### src/rtl/br_resolve.sv
// Execute-stage branch resolution: resolves direction/target, checks the fetch prediction,
// registers the result and pulses a fetch redirect. Optional counters under BR_PERF_CTR_EN.
module br_resolve #(
  parameter int CTR_W = 32
) (
  input  logic             clk,
  input  logic             rst,
  input  logic             in_valid,
  output logic             in_ready,
  input  logic [31:0]      in_pc,
  input  logic [31:0]      in_rs1_v,
  input  logic [31:0]      in_rs2_v,
  input  logic [31:0]      in_imm,
  input  logic [2:0]       in_cmpop,
  input  logic [1:0]       in_kind,
  input  logic             in_pred_taken,
  input  logic [31:0]      in_pred_target,
  input  logic             in_epoch,
  output logic             out_valid,
  input  logic             out_ready,
  output logic [31:0]      out_pc,
  output logic [31:0]      out_target,
  output logic [31:0]      out_link,
  output logic             out_taken,
  output logic             out_mispredict,
  output logic             out_misaligned,
  output logic             redirect_valid,
  output logic [31:0]      redirect_pc,
  output logic [CTR_W-1:0] perf_br_cnt,
  output logic [CTR_W-1:0] perf_mp_cnt
);

  typedef enum logic {EMPTY, FULL} state_e;

  state_e      state_q, state_d;
  logic        epoch_q;
  logic [31:0] pc_q, target_q, link_q;
  logic        taken_q, mp_q, mis_q, redir_q;

  logic        resTaken, resMis, resMp;
  logic [31:0] resTarget, resLink;
  logic        stale, liveAcc;

  // RV32I branch comparator; the two reserved funct3 codes never take.
  function automatic logic cmp(input logic [2:0] op, input logic [31:0] a, input logic [31:0] b);
    case (op)
      3'b000:  cmp = (a == b);
      3'b001:  cmp = (a != b);
      3'b100:  cmp = ($signed(a) <  $signed(b));
      3'b101:  cmp = ($signed(a) >= $signed(b));
      3'b110:  cmp = (a <  b);
      3'b111:  cmp = (a >= b);
      default: cmp = 1'b0;
    endcase
  endfunction

  always_comb begin
    resLink   = in_pc + 32'd4;
    resTaken  = 1'b0;
    resTarget = resLink;
    case (in_kind)
      2'b01: begin
        resTaken  = cmp(in_cmpop, in_rs1_v, in_rs2_v);
        resTarget = in_pc + in_imm;
      end
      2'b10: begin
        resTaken  = 1'b1;
        resTarget = in_pc + in_imm;
      end
      2'b11: begin
        resTaken  = 1'b1;
        resTarget = (in_rs1_v + in_imm) & ~32'd1;
      end
      default: ;
    endcase
    resMis = resTaken & resTarget[1];
    resMp  = !resMis && ((resTaken != in_pred_taken) ||
                         (resTaken && (resTarget != in_pred_target)));
  end

  // Wrong-path ops are always swallowed so the front end never stalls on them.
  assign stale    = (in_epoch != epoch_q);
  assign in_ready = stale || (state_q == EMPTY) || out_ready;
  assign liveAcc  = in_valid && !stale && ((state_q == EMPTY) || out_ready);

  always_comb begin
    state_d = state_q;
    case (state_q)
      EMPTY:   if (liveAcc) state_d = FULL;
      FULL:    if (out_ready && !liveAcc) state_d = EMPTY;
      default: state_d = EMPTY;
    endcase
  end

  always_ff @(posedge clk or posedge rst) begin
    if (rst) begin
      state_q  <= EMPTY;
      epoch_q  <= 1'b0;
      pc_q     <= '0;
      target_q <= '0;
      link_q   <= '0;
      taken_q  <= 1'b0;
      mp_q     <= 1'b0;
      mis_q    <= 1'b0;
      redir_q  <= 1'b0;
    end else begin
      state_q <= state_d;
      redir_q <= liveAcc && resMp;
      if (liveAcc) begin
        pc_q     <= in_pc;
        target_q <= resTarget;
        link_q   <= resLink;
        taken_q  <= resTaken;
        mp_q     <= resMp;
        mis_q    <= resMis;
        if (resMp) epoch_q <= ~epoch_q;
      end
    end
  end

  assign out_valid      = (state_q == FULL);
  assign out_pc         = pc_q;
  assign out_target     = target_q;
  assign out_link       = link_q;
  assign out_taken      = taken_q;
  assign out_mispredict = mp_q;
  assign out_misaligned = mis_q;
  assign redirect_valid = redir_q;
  assign redirect_pc    = taken_q ? target_q : link_q;

`ifdef BR_PERF_CTR_EN
  logic [CTR_W-1:0] brCnt_q, mpCnt_q;

  always_ff @(posedge clk or posedge rst) begin
    if (rst) begin
      brCnt_q <= '0;
      mpCnt_q <= '0;
    end else if (liveAcc) begin
      if (in_kind != 2'b00) brCnt_q <= brCnt_q + 1'b1;
      if (resMp)            mpCnt_q <= mpCnt_q + 1'b1;
    end
  end

  assign perf_br_cnt = brCnt_q;
  assign perf_mp_cnt = mpCnt_q;
`else
  assign perf_br_cnt = '0;
  assign perf_mp_cnt = '0;
`endif

endmodule

### config.mk
export PLATFORM = ihp-sg13g2
export DESIGN_NAME = br_resolve
export DESIGN_NICKNAME = d
export VERILOG_FILES = /design/src/rtl/br_resolve.sv
export SDC_FILE = /design/constraint.sdc
export NUM_CORES = 1
export LEC_CHECK = 0
export BUFFER_PORTS_ARGS = -buffer_cell sg13g2_buf_2
export CAP_MARGIN = 0
export CORE_MARGIN = 24
export CORE_UTILIZATION = 50
export CTS_CLUSTER_SIZE = 8
export DETAILED_ROUTE_END_ITERATION = 12
export GPL_TIMING_DRIVEN = 0
export MAX_ROUTING_LAYER = Metal4
export PLACE_DENSITY = 0.83
export SLEW_MARGIN = 20
export SYNTH_ARGS = -nofsm -noshare
export SYNTH_HDL_FRONTEND = slang
export SYNTH_SLANG_ARGS = --single-unit
### constraint.sdc
create_clock -name clk -period 4 [get_ports clk]
set_clock_uncertainty 0.05 [all_clocks]
set_input_delay 0.6 -clock clk [delete_from_list [all_inputs] [get_ports clk]]
set_output_delay 0.6 -clock clk [all_outputs]
set_load 0.005 [all_outputs]
==> impl_results.md, run 1 <==
- Outcome: complete, but fails checks
- Failing checks: max-fanout violations
- Antenna diode count: 0
- Final setup vio count: 0
- Initial detailed-routing violation count: 1,170
- # rows: 55
- Clk buf depth: 2
- Share of layout cells above drive strength 1: 15.1%
- Switching part of the total: a little under a third
- Final Hold Vio Count: 0
- Final setup TNS: 0 ps
- CTS buffer count: 17
- Critical Path Source Type: input port
- Vias in the first global route: 14,000
- PortBufs: 218
- Grt total ovfl: 0
- Routed len/inst: roughly 31 µm
- Synthesized area: about 0.022 mm²
- GRT Overall Usage: 18.4%
- Kind of critical path: in2reg
- Max-fanout violation count: 1
- Fmax: 260 MHz
- #FFs+latches synth: 100
- Tcrit/Tclk final: 96.2%
- N_taps: 0
- Global-route wire length before repair: 104,000 µm
- Post-synth top cells: buf_1 (206), nand2_1 (193), o21ai_1 (177)
- Arrival time at the worst endpoint: 3970 ps
- Pre-antenna DRT Iters: 5
- Final min period: 3850 ps
- Fill cells: 2,479
- Worst Path Required: 4120 ps
- Footprint of the multi-input gates: around 0.015 mm²
- ANT nets after route: 0
- Max-slew violation count: 0
- Final non-filler cell total: 2,280
- Clock power frac: 17.2%
- I/O pin total: 369
- Combinational fraction of design power: 40.8%
- Worst-margin pin slew: 793 ps
- Area growth syn-to-layout: 19.3%
- Worst-Skew Late Latency: approximately 290 ps
- Cts-stage hold buffer count: 0
- Avg Cell Area, Syn: between 10 and 15 µm²
- Cells after synthesis: about 1,800
- DR vias: 14,600
- Most used DFF post-synth: dfrbpq_1
- Die width: between 200 and 300 µm
- Top-area cell type share of the netlist area: between 20% and 30%
- Initial antenna violation count: 0
- Clock root cell: buf_8
- Largest net degree at the start of global routing: 17
- Routability Congestion: roughly 0.76
- Most numerous cell in the Yosys netlist: buf_1
- Pwr dens: about 200 mW/mm²
- Die height: 260 µm
- Worst min-delay path class: reg2reg
- Netlist cell types: 36
- Psw: 1.64 mW
- Main area contributors after synthesis: dfrbpq_1 (22%), o21ai_1 (7.2%), mux2_1 (7.1%)
- Post-synthesis sequential area ratio: 21.9%
- Max cap viols: 0
- CP Max Fanout: 8
- Core Area: 0.0440 mm²
- Starting density of the core: 50.9%
- Register area: slightly below 0.005 mm²
- Setup crit end kind: register
- # nets final: around 2,400
- DP Cell Count: about 2,200
- Sequential share of power: 42.0%
- H-tree level count: 4
- Die area: 0.0674 mm²
- VDD IR-drop max: approximately 12,000 µV
- HPWL after DPL: approximately 61,000 µm
- Detailed Route WL: 71,300 µm
- Internal power: about 3.7 mW
- DRC Markers: 0
- Leakage: between 1000 and 1500 nW
- CTS tree: built
- Sink Count: 100
- Area leader, netlist: dfrbpq_1
- Via-to-Cell Ratio: roughly 6.4
- Yosys warning total: 1
- Slew HR: 68.4%
- Clock transition at path regs: about 30 ps
-- path summary, 6_finish.rpt --
| kind | from | to | slack [ps] | cells past startpoint |
|---|---|---|---|---|
| worst max-delay path | in_kind[1] | epoch_q | 150 | 23 |
| max in group asynchronous | rst | out_link[15] | 2500 | 6 |
| worst min-delay path | out_pc[30] | out_pc[30] | 240 | 2 |
| worst min register to register | out_pc[30] | out_pc[30] | 240 | 2 |
| min in group asynchronous | rst | out_pc[0] | 640 | 3 |
| worst max register to register | epoch_q | out_pc[19] | 2300 | 8 |
-- critical path, cell delays in order --
cell and delay (ps):
buf_1 90, buf_1 180, nor2b_1 140, buf_2 160, or2_1 110, buf_1 150
buf_1 180, buf_2 170, and4_1 160, mux2_1 120, a221oi_1 50, buf_2 130
xor2_1 80, nand3_1 120, nor4_2 160, and4_1 220, and4_1 190, and4_1 210
nand4_1 170, nor4_2 210, a221oi_1 120, buf_2 120, xor2_1 100
-- power by group through the flow --
stage | clock network [mW] | registers, mW | logic, mW
2_1_floorplan | 0 | 2.18 | 1.14
3_3_place_gp | 0 | 2.23 | 1.99
3_5_place_dp | 0 | 2.24 | 2.11
4_1_cts | 0.919 | 2.23 | 2.13
5_1_grt | 0.961 | 2.27 | 2.35
6_report | 0.915 | 2.23 | 2.17
-- timing repair --
action / 4_1_cts / 5_1_grt
gates resized for setup: 4 / 14
setup buffers: 5 / 30
setup endpoints to repair: 3 / 3
pin swaps: 3 / 18
-- flip-flops by register name, indices dropped and copies added, names as in the netlist --
name,count
redirect_valid,1
out_target,32
out_taken,1
out_link,30
out_misaligned,1
epoch_q,1
out_valid,1
out_mispredict,1
out_pc,32
-- cell families (layout without fill, tap and decap cells) --
family,Yosys count,in the layout,share of synthesized area (%)
AND/OR/NAND/NOR,763,763,31.0
AO/OA/AOI/OAI,393,393,18.3
buffers and inverters,343,726,12.2
XOR/XNOR,146,146,9.46
flip-flops,100,100,21.9
multiplexers,88,88,7.13
other,1,64,0.0324
-- layer usage --
layer   GRT usage (%)  wire [µm]
Metal3           22.8      34300
Metal2           29.7      31300
Metal5              -          0
Metal4           1.69       5730
-- final cells by class --
class                           instances  share of cell area [%]
Timing Repair Buffer                  354                    11.3
Inverter                               70                    1.43
Sequential cell                       100                    18.3
Clock inverter                         12                   0.244
Multi-Input combinational cell       1390                    55.3
Buffer                                273                    8.81
Clock buffer                           17                    2.80
Tie cell                               64                    1.74
-- cell usage in the layout, fill, tap and decap left out, drive strengths merged, types with 19 or more instances in the layout --
cell type | netlist | final
xor2 | 61 | 61
nor4 | 19 | 19
nand4 | 41 | 41
dfrbpq | 100 | 100
tielo | 1 | 64
nand3 | 56 | 56
and2 | 44 | 44
and3 | 28 | 28
buf | 273 | 644
inv | 70 | 82
nor2b | 40 | 40
nand2 | 194 | 194
a221oi | 61 | 61
xnor2 | 85 | 85
nor2 | 133 | 133
a21o | 38 | 38
mux2 | 88 | 88
nand2b | 55 | 55
a21oi | 93 | 93
nor3 | 53 | 53
or3 | 29 | 29
o21ai | 177 | 177
a22oi | 24 | 24
and4 | 24 | 24
or2 | 28 | 28
-- stage by stage --
stage | area [µm²] | total power [mW] | utilization [%] | hold slack (ps) | worst slack (ps)
after floorplan | 22900 | 3.32 | - | 214 | 770
after global placement | 24800 | 4.22 | 56.4 | 222 | -357
after detailed placement | 25600 | 4.35 | 58.1 | 227 | -639
after CTS | 26500 | 5.28 | 60.1 | 236 | 7.22
after global routing | 26700 | 5.58 | 60.8 | 245 | -22.0
final | 26700 | 5.32 | 60.8 | 237 | 151
No activity file was read; power rests on OpenSTA's default activity.
==> run 2, diff against run 1 <==
Settings changed: CORE_ASPECT_RATIO set to 1.75.
==> impl_results.md, run 2 (synthesis results as in run 1) <==
- Outcome: complete, but fails checks
- Failing checks: max-fanout violations
- GRT Overall Usage: 18.8% (+0.34 points)
- PortBufs: 218 (unchanged)
- Critical Path, Cell by Cell: buf_2, buf_4, buf_1, nand4_1, buf_1, nor4_2, and2_1, buf_1, nand3_1, xor2_1, nand2b_1, nand3_1, or3_1, a221oi_1, and4_1, and4_1, and4_1, nand4_1, nor4_2, a221oi_1, buf_2, a21o_1
- Detailed Route WL: 73,300 µm (+2.8%)
- Critical Path Source Type: input port
- Placement Cell Area: 0.0256 mm² (about the same)
- Fmax: 260 MHz (about the same)
- Share of layout cells above drive strength 1: 15.2% (+0.080 points)
- # nets final: 2,429 (-0.49%)
- Arrival time at the worst endpoint: 3980 ps (about the same)
- Clock transition at path regs: 30 ps (about the same)
- Setup crit end kind: register
- DRC Markers: 0 (unchanged)
- Worst-margin pin slew: 896 ps (+103 ps)
- R2r startpoint: epoch_q
- Area growth syn-to-layout: 18.9%
- Cts-stage hold buffer count: 0 (unchanged)
- Max-slew violation count: 0 (unchanged)
- Unrepaired setup endpoints after global routing: no
- Global-route wire length before repair: 104,000 µm (+0.11%)
- Final setup vio count: 0 (unchanged)
- R2R setup slack: 2310 ps (about the same)
- Kind of critical path: in2reg
- Largest net degree at the start of global routing: 17 (unchanged)
- Final non-filler cell total: 2,268 (-0.53%)
- Sink Count: 100 (unchanged)
- Tcrit/Tclk final: 96.2% (about the same)
- H-tree level count: 4 (unchanged)
- VDD IR-drop max: 5750 µV (-51%)
- DR vias: 15,200 (+3.8%)
- Fill cells: 2,518 (+1.6%)
- DP Cell Count: 2,214 (-0.090%)
- Clk buf depth: 2 (unchanged)
- Leakage: 1230 nW (+0.54%)
- Slew HR: 64.3% (-4.1 points)
- Vias in the first global route: 13,600 (-2.7%)
- Routed len/inst: 32.3 µm (+3.3%)
- Core Area: 0.0441 mm² (+0.22%)
- Hold-critical path endpoint: epoch_q
- N_taps: 0 (unchanged)
- Finished Cell Area: 0.0266 mm² (-0.39%)
- Final Hold Vio Count: 0 (unchanged)
- Worst min-delay path class: reg2reg
- Hold path depth: 1 (-1)
- CP Max Fanout: 8 (unchanged)
- R2R cell count: 8 (unchanged)
- Max-fanout violation count: 1 (unchanged)
- Worst-Skew Late Latency: 290 ps (about the same)
- Max cap viols: 0 (unchanged)
- Initial detailed-routing violation count: 1,300 (+11%)
- Most common cell after layout, fill and taps aside: buf_1
- Most frequent cells in the layout: buf_1 (311), buf_2 (273), nand2_1 (192), o21ai_1 (177), nor2_1 (131)
- HP Start: epoch_q
- I/O pin total: 369 (unchanged)
- Die area: 0.0682 mm² (+1.2%)
- Grt total ovfl: 0 (unchanged)
- ANT nets after route: 0 (unchanged)
- Antenna diode count: 0 (unchanged)
- Pre-antenna DRT Iters: 5 (unchanged)
- Starting density of the core: 50.8% (-0.11 points)
- Via-to-Cell Ratio: 6.68 (+4.3%)
- CTS buffer count: 17 (unchanged)
- Clock root cell: buf_8
- Final min period: 3850 ps (+0.269 ps)
- # rows: 73 (+33%)
- Total power draw: 5.34 mW (+0.53%)
- Pwr dens: 201 mW/mm² (+0.92%)
- Routability Congestion: 0.727 (-4.4%)
- Die width: 208 µm (-20%)
- HPWL after DPL: 63,600 µm (+3.5%)
- Slowest stage delay, CP: 230 ps (about the same)
- Reg-to-Reg End: out_link[7]
- Slowest stage cell, crit path: nor4_2
- Initial antenna violation count: 0 (unchanged)
- Die height: 328 µm (+26%)
- CTS tree: built
- Final Core Density: 60.4% (-0.37 points)
- Worst Path Required: 4130 ps (about the same)
-- run 2: layout make-up --
type / instances / area [µm²] / share of cell area (%)
clock buffers: 17 / 749 / 2.81
plain buffers: 273 / 2360 / 8.84
multi-input cells: 1390 / 14800 / 55.5
inverters: 70 / 381 / 1.43
clock inverters: 12 / 65.3 / 0.245
flip-flops and latches: 100 / 4900 / 18.4
repair buffers: 342 / 2930 / 11.0
tie cells: 64 / 464 / 1.74
-- run 2: per-stage QoR --
| step | hold slack [ps] | setup slack [ps] | TNS, ps |
|---|---|---|---|
| floorplan | 214 | 770 | 0 |
| detailed placement | 225 | -475 | -1310 |
| global placement | 222 | -175 | -423 |
| global route | 242 | 1.77 | 0 |
| finish | 235 | 150 | 0 |
| CTS | 234 | 3.65 | 0 |
-- run 2: worst max-delay path by stage --
| stage | start | endpoint | slack (ps) | cells past startpoint |
|---|---|---|---|---|
| 2_1_floorplan | in_pc[5] | out_mispredict | 770 | 20 |
| 3_3_place_gp | in_kind[0] | out_mispredict | -170 | 19 |
| 3_5_place_dp | in_imm[2] | out_mispredict | -480 | 23 |
| 4_1_cts | in_kind[0] | out_mispredict | 4 | 22 |
| 5_1_grt | in_pc[2] | out_mispredict | 2 | 22 |
| 6_report | in_pc[2] | out_mispredict | 150 | 22 |
-- run 2: power by group --
part | internal (mW) | switching (mW) | total [mW]
combinational | 1.06 | 1.12 | 2.18
sequential | 2.00 | 0.240 | 2.24
clock | 0.608 | 0.309 | 0.918
-- run 2: worst max-delay path, delay by kind of cell --
| family | cells | cell delay (ps) |
|---|---|---|
| buffers and inverters | 6 | 730 |
| AND/OR/NAND/NOR | 12 | 2060 |
| XOR/XNOR | 1 | 190 |
| AO/OA/AOI/OAI | 3 | 410 |
-- run 2: routing by layer --
| metal | GRT usage (%) | routed length, µm | vias to the layer above |
|---|---|---|---|
| Metal1 | - | - | 7097 |
| Metal2 | 35.6 | 35800 | 7000 |
| Metal3 | 18.6 | 28900 | 1057 |
| Metal4 | 2.20 | 8600 | 0 |
| Metal5 | - | 0 | - |
-- run 2: timing repair --
action / in CTS / in global routing
endpoints found under the setup margin: 3 / 3
pin swaps: 4 / 12
gates resized for setup: 2 / 13
setup buffers: 13 / 12
==> run 3, diff against run 2 <==
Settings changed: GPL_ROUTABILITY_DRIVEN set to 1.
Clock period 4 ns to 3.6 ns, I/O delays scaled along.
==> impl_results.md, run 3 (synthesis results as in run 1) <==
- Outcome: complete, but fails checks
- Failing checks: max-fanout violations
- Global-route wire length before repair: 104,000 µm (+0.47%)
- I/O pin total: 369 (unchanged)
- Tcrit/Tclk final: 99.6%
- Antenna diode count: 0 (unchanged)
- Grt total ovfl: 0 (unchanged)
- Slew HR: 81.3% (+17 points)
- Setup crit end kind: register
- VDD IR-drop max: 6380 µV (+11%)
- Worst-Skew Late Latency: 290 ps (about the same)
- Psw: 1.87 mW (+12%)
- Total power draw: 5.98 mW (+12%)
- Pwr dens: 220 mW/mm² (+9.6%)
- Placement Cell Area: 0.0256 mm² (unchanged)
- Routability Congestion: 0.727 (unchanged)
- Metal4 routed WL: 8830 µm (+2.7%)
- Die height: 328 µm (unchanged)
- Most frequent cells in the layout: buf_1 (345), buf_2 (276), nand2_1 (191), o21ai_1 (177), nor2_1 (127)
- Routed len/inst: 32.1 µm (-0.61%)
- ANT nets after route: 0 (unchanged)
- Arrival time at the worst endpoint: 3710 ps (-270 ps)
- Initial detailed-routing violation count: 1,399 (+7.6%)
- DP Worst Slack: -815 ps (-340 ps)
- CP Max Fanout: 8 (unchanged)
- Die area: 0.0682 mm² (unchanged)
- Starting density of the core: 50.8% (unchanged)
- CTS tree: built
- Final setup vio count: 0 (unchanged)
- DRC Markers: 0 (unchanged)
- Final setup TNS: 0 ps (unchanged)
- Max-fanout violation count: 1 (unchanged)
- Final min period: ~3600 ps
- GRT Overall Usage: 18.9% (+0.078 points)
- Slowest stage delay, CP: 280 ps (+50 ps)
- Worst Path Required: 3720 ps (-410 ps)
- Core Area: 0.0441 mm² (unchanged)
- Final hold slack: 235 ps (+0.427 ps)
- Worst min-delay path class: reg2reg
- Top layer in use: Metal4
- Share of layout cells above drive strength 1: 16.1% (+0.85 points)
- Final non-filler cell total: 2,316 (+2.1%)
- Metal2 WL: 36,100 µm (+0.98%)
- Internal power: 4.10 mW (+12%)
- Pre-antenna DRT Iters: 5 (unchanged)
- Clock transition at path regs: 30 ps (about the same)
- Kind of critical path: in2reg
- Area growth syn-to-layout: 21.3%
- # nets final: 2,477 (+2.0%)
- N_taps: 0 (unchanged)
- # rows: 73 (unchanged)
- DP Cell Count: 2,214 (unchanged)
- R2R setup slack: 1910 ps (-400 ps)
- PortBufs: 218 (unchanged)
- Slowest stage cell, crit path: nand3_1
- Largest net degree at the start of global routing: 17 (unchanged)
- Detailed Route WL: 74,400 µm (+1.5%)
- Clock root cell: buf_8
- DR vias: 15,500 (+2.0%)
- Metal3 WL: 29,400 µm (+1.8%)
- HPWL after DPL: 63,600 µm (unchanged)
- Final Core Density: 61.6% (+1.2 points)
- Finished Cell Area: 0.0272 mm² (+2.0%)
- Critical Path, Cell by Cell: buf_4, a22oi_1, o21ai_1, buf_4, buf_8, a21oi_1, buf_4, buf_8, o21ai_1, nand4_1, buf_2, a21oi_1, buf_2, o21ai_1, a221oi_1, a221oi_1, o21ai_1, and3_1, nor2_1, nor4_2, nand3_1, a221oi_1, buf_2, xor2_1
- Most frequent CP cell: o21ai_1
- Max cap viols: 0 (unchanged)
- Leakage: 1210 nW (-2.0%)
- Via-to-Cell Ratio: 6.68 (about the same)
- Switching part of the total: 31.3% (about the same)
- Most common cell after layout, fill and taps aside: buf_1
- Fmax: 279 MHz
- Clk buf depth: 2 (unchanged)
- Final Hold Vio Count: 0 (unchanged)
- Worst-margin pin slew: 470 ps (-426 ps)
- Final worst slack: 15.5 ps (-135 ps)
- Max-slew violation count: 0 (unchanged)
- Initial antenna violation count: 0 (unchanged)
- Sequential share of power: 41.7% (-0.2 points)
- Vias in the first global route: 13,700 (+0.47%)
- CTS buffer count: 17 (unchanged)
- Critical Path Source Type: input port
- H-tree level count: 4 (unchanged)
- Die width: 208 µm (unchanged)
- Combinational fraction of design power: 41.3% (+0.4 points)
- Sink Count: 100 (unchanged)
- Clock power frac: 17.0% (-0.2 points)
## run 3: worst paths after layout
path	from	to	cells after the start
min in group asynchronous	rst	out_target[11]	3
max reg2reg	epoch_q	out_link[7]	8
max in group asynchronous	rst	out_link[11]	5
max	in_pc[1]	epoch_q	24
min	epoch_q	epoch_q	1
min reg2reg	epoch_q	epoch_q	1
## run 3: per-layer routing
metal   global-route usage, %  vias to the layer above
Metal1                      -                     7201
Metal2                   35.9                     7118
Metal3                   18.6                     1144
Metal4                   2.15                        0
Metal5                      -                        -
## run 3: worst max-delay path, delay by kind of cell
family	cells	cell delay, ps
and+or+nand+nor	5	850
buffers and inverters	8	870
AOI/OAI and AO/OA	10	1320
xor gates and xnor gates	1	90
## run 3: power by group through the flow
stage | clock network [mW] | registers, mW | logic, mW
2_1_floorplan | 0 | 2.43 | 1.26
4_1_cts | 1.02 | 2.48 | 2.41
3_5_place_dp | 0 | 2.49 | 2.37
3_3_place_gp | 0 | 2.48 | 2.24
6_report | 1.02 | 2.49 | 2.47
5_1_grt | 1.06 | 2.53 | 2.66
## run 3: cell type report
class	count	area, µm²
multi-input cells	1390	14900
tie cells	64	464
repair buffers	394	3430
clock inverters	12	65.3
flip-flops and latches	100	4900
fillers	2484	16900
plain buffers	269	2330
clock buffers	17	749
inverters	70	381
## run 3: repair_timing
item | in CTS | in global routing
pin swaps | 16 | 55
endpoints found under the setup margin | 3 | 3
hold buffers | 0 | 0
gates resized for setup | 19 | 37
setup buffers | 29 | 48
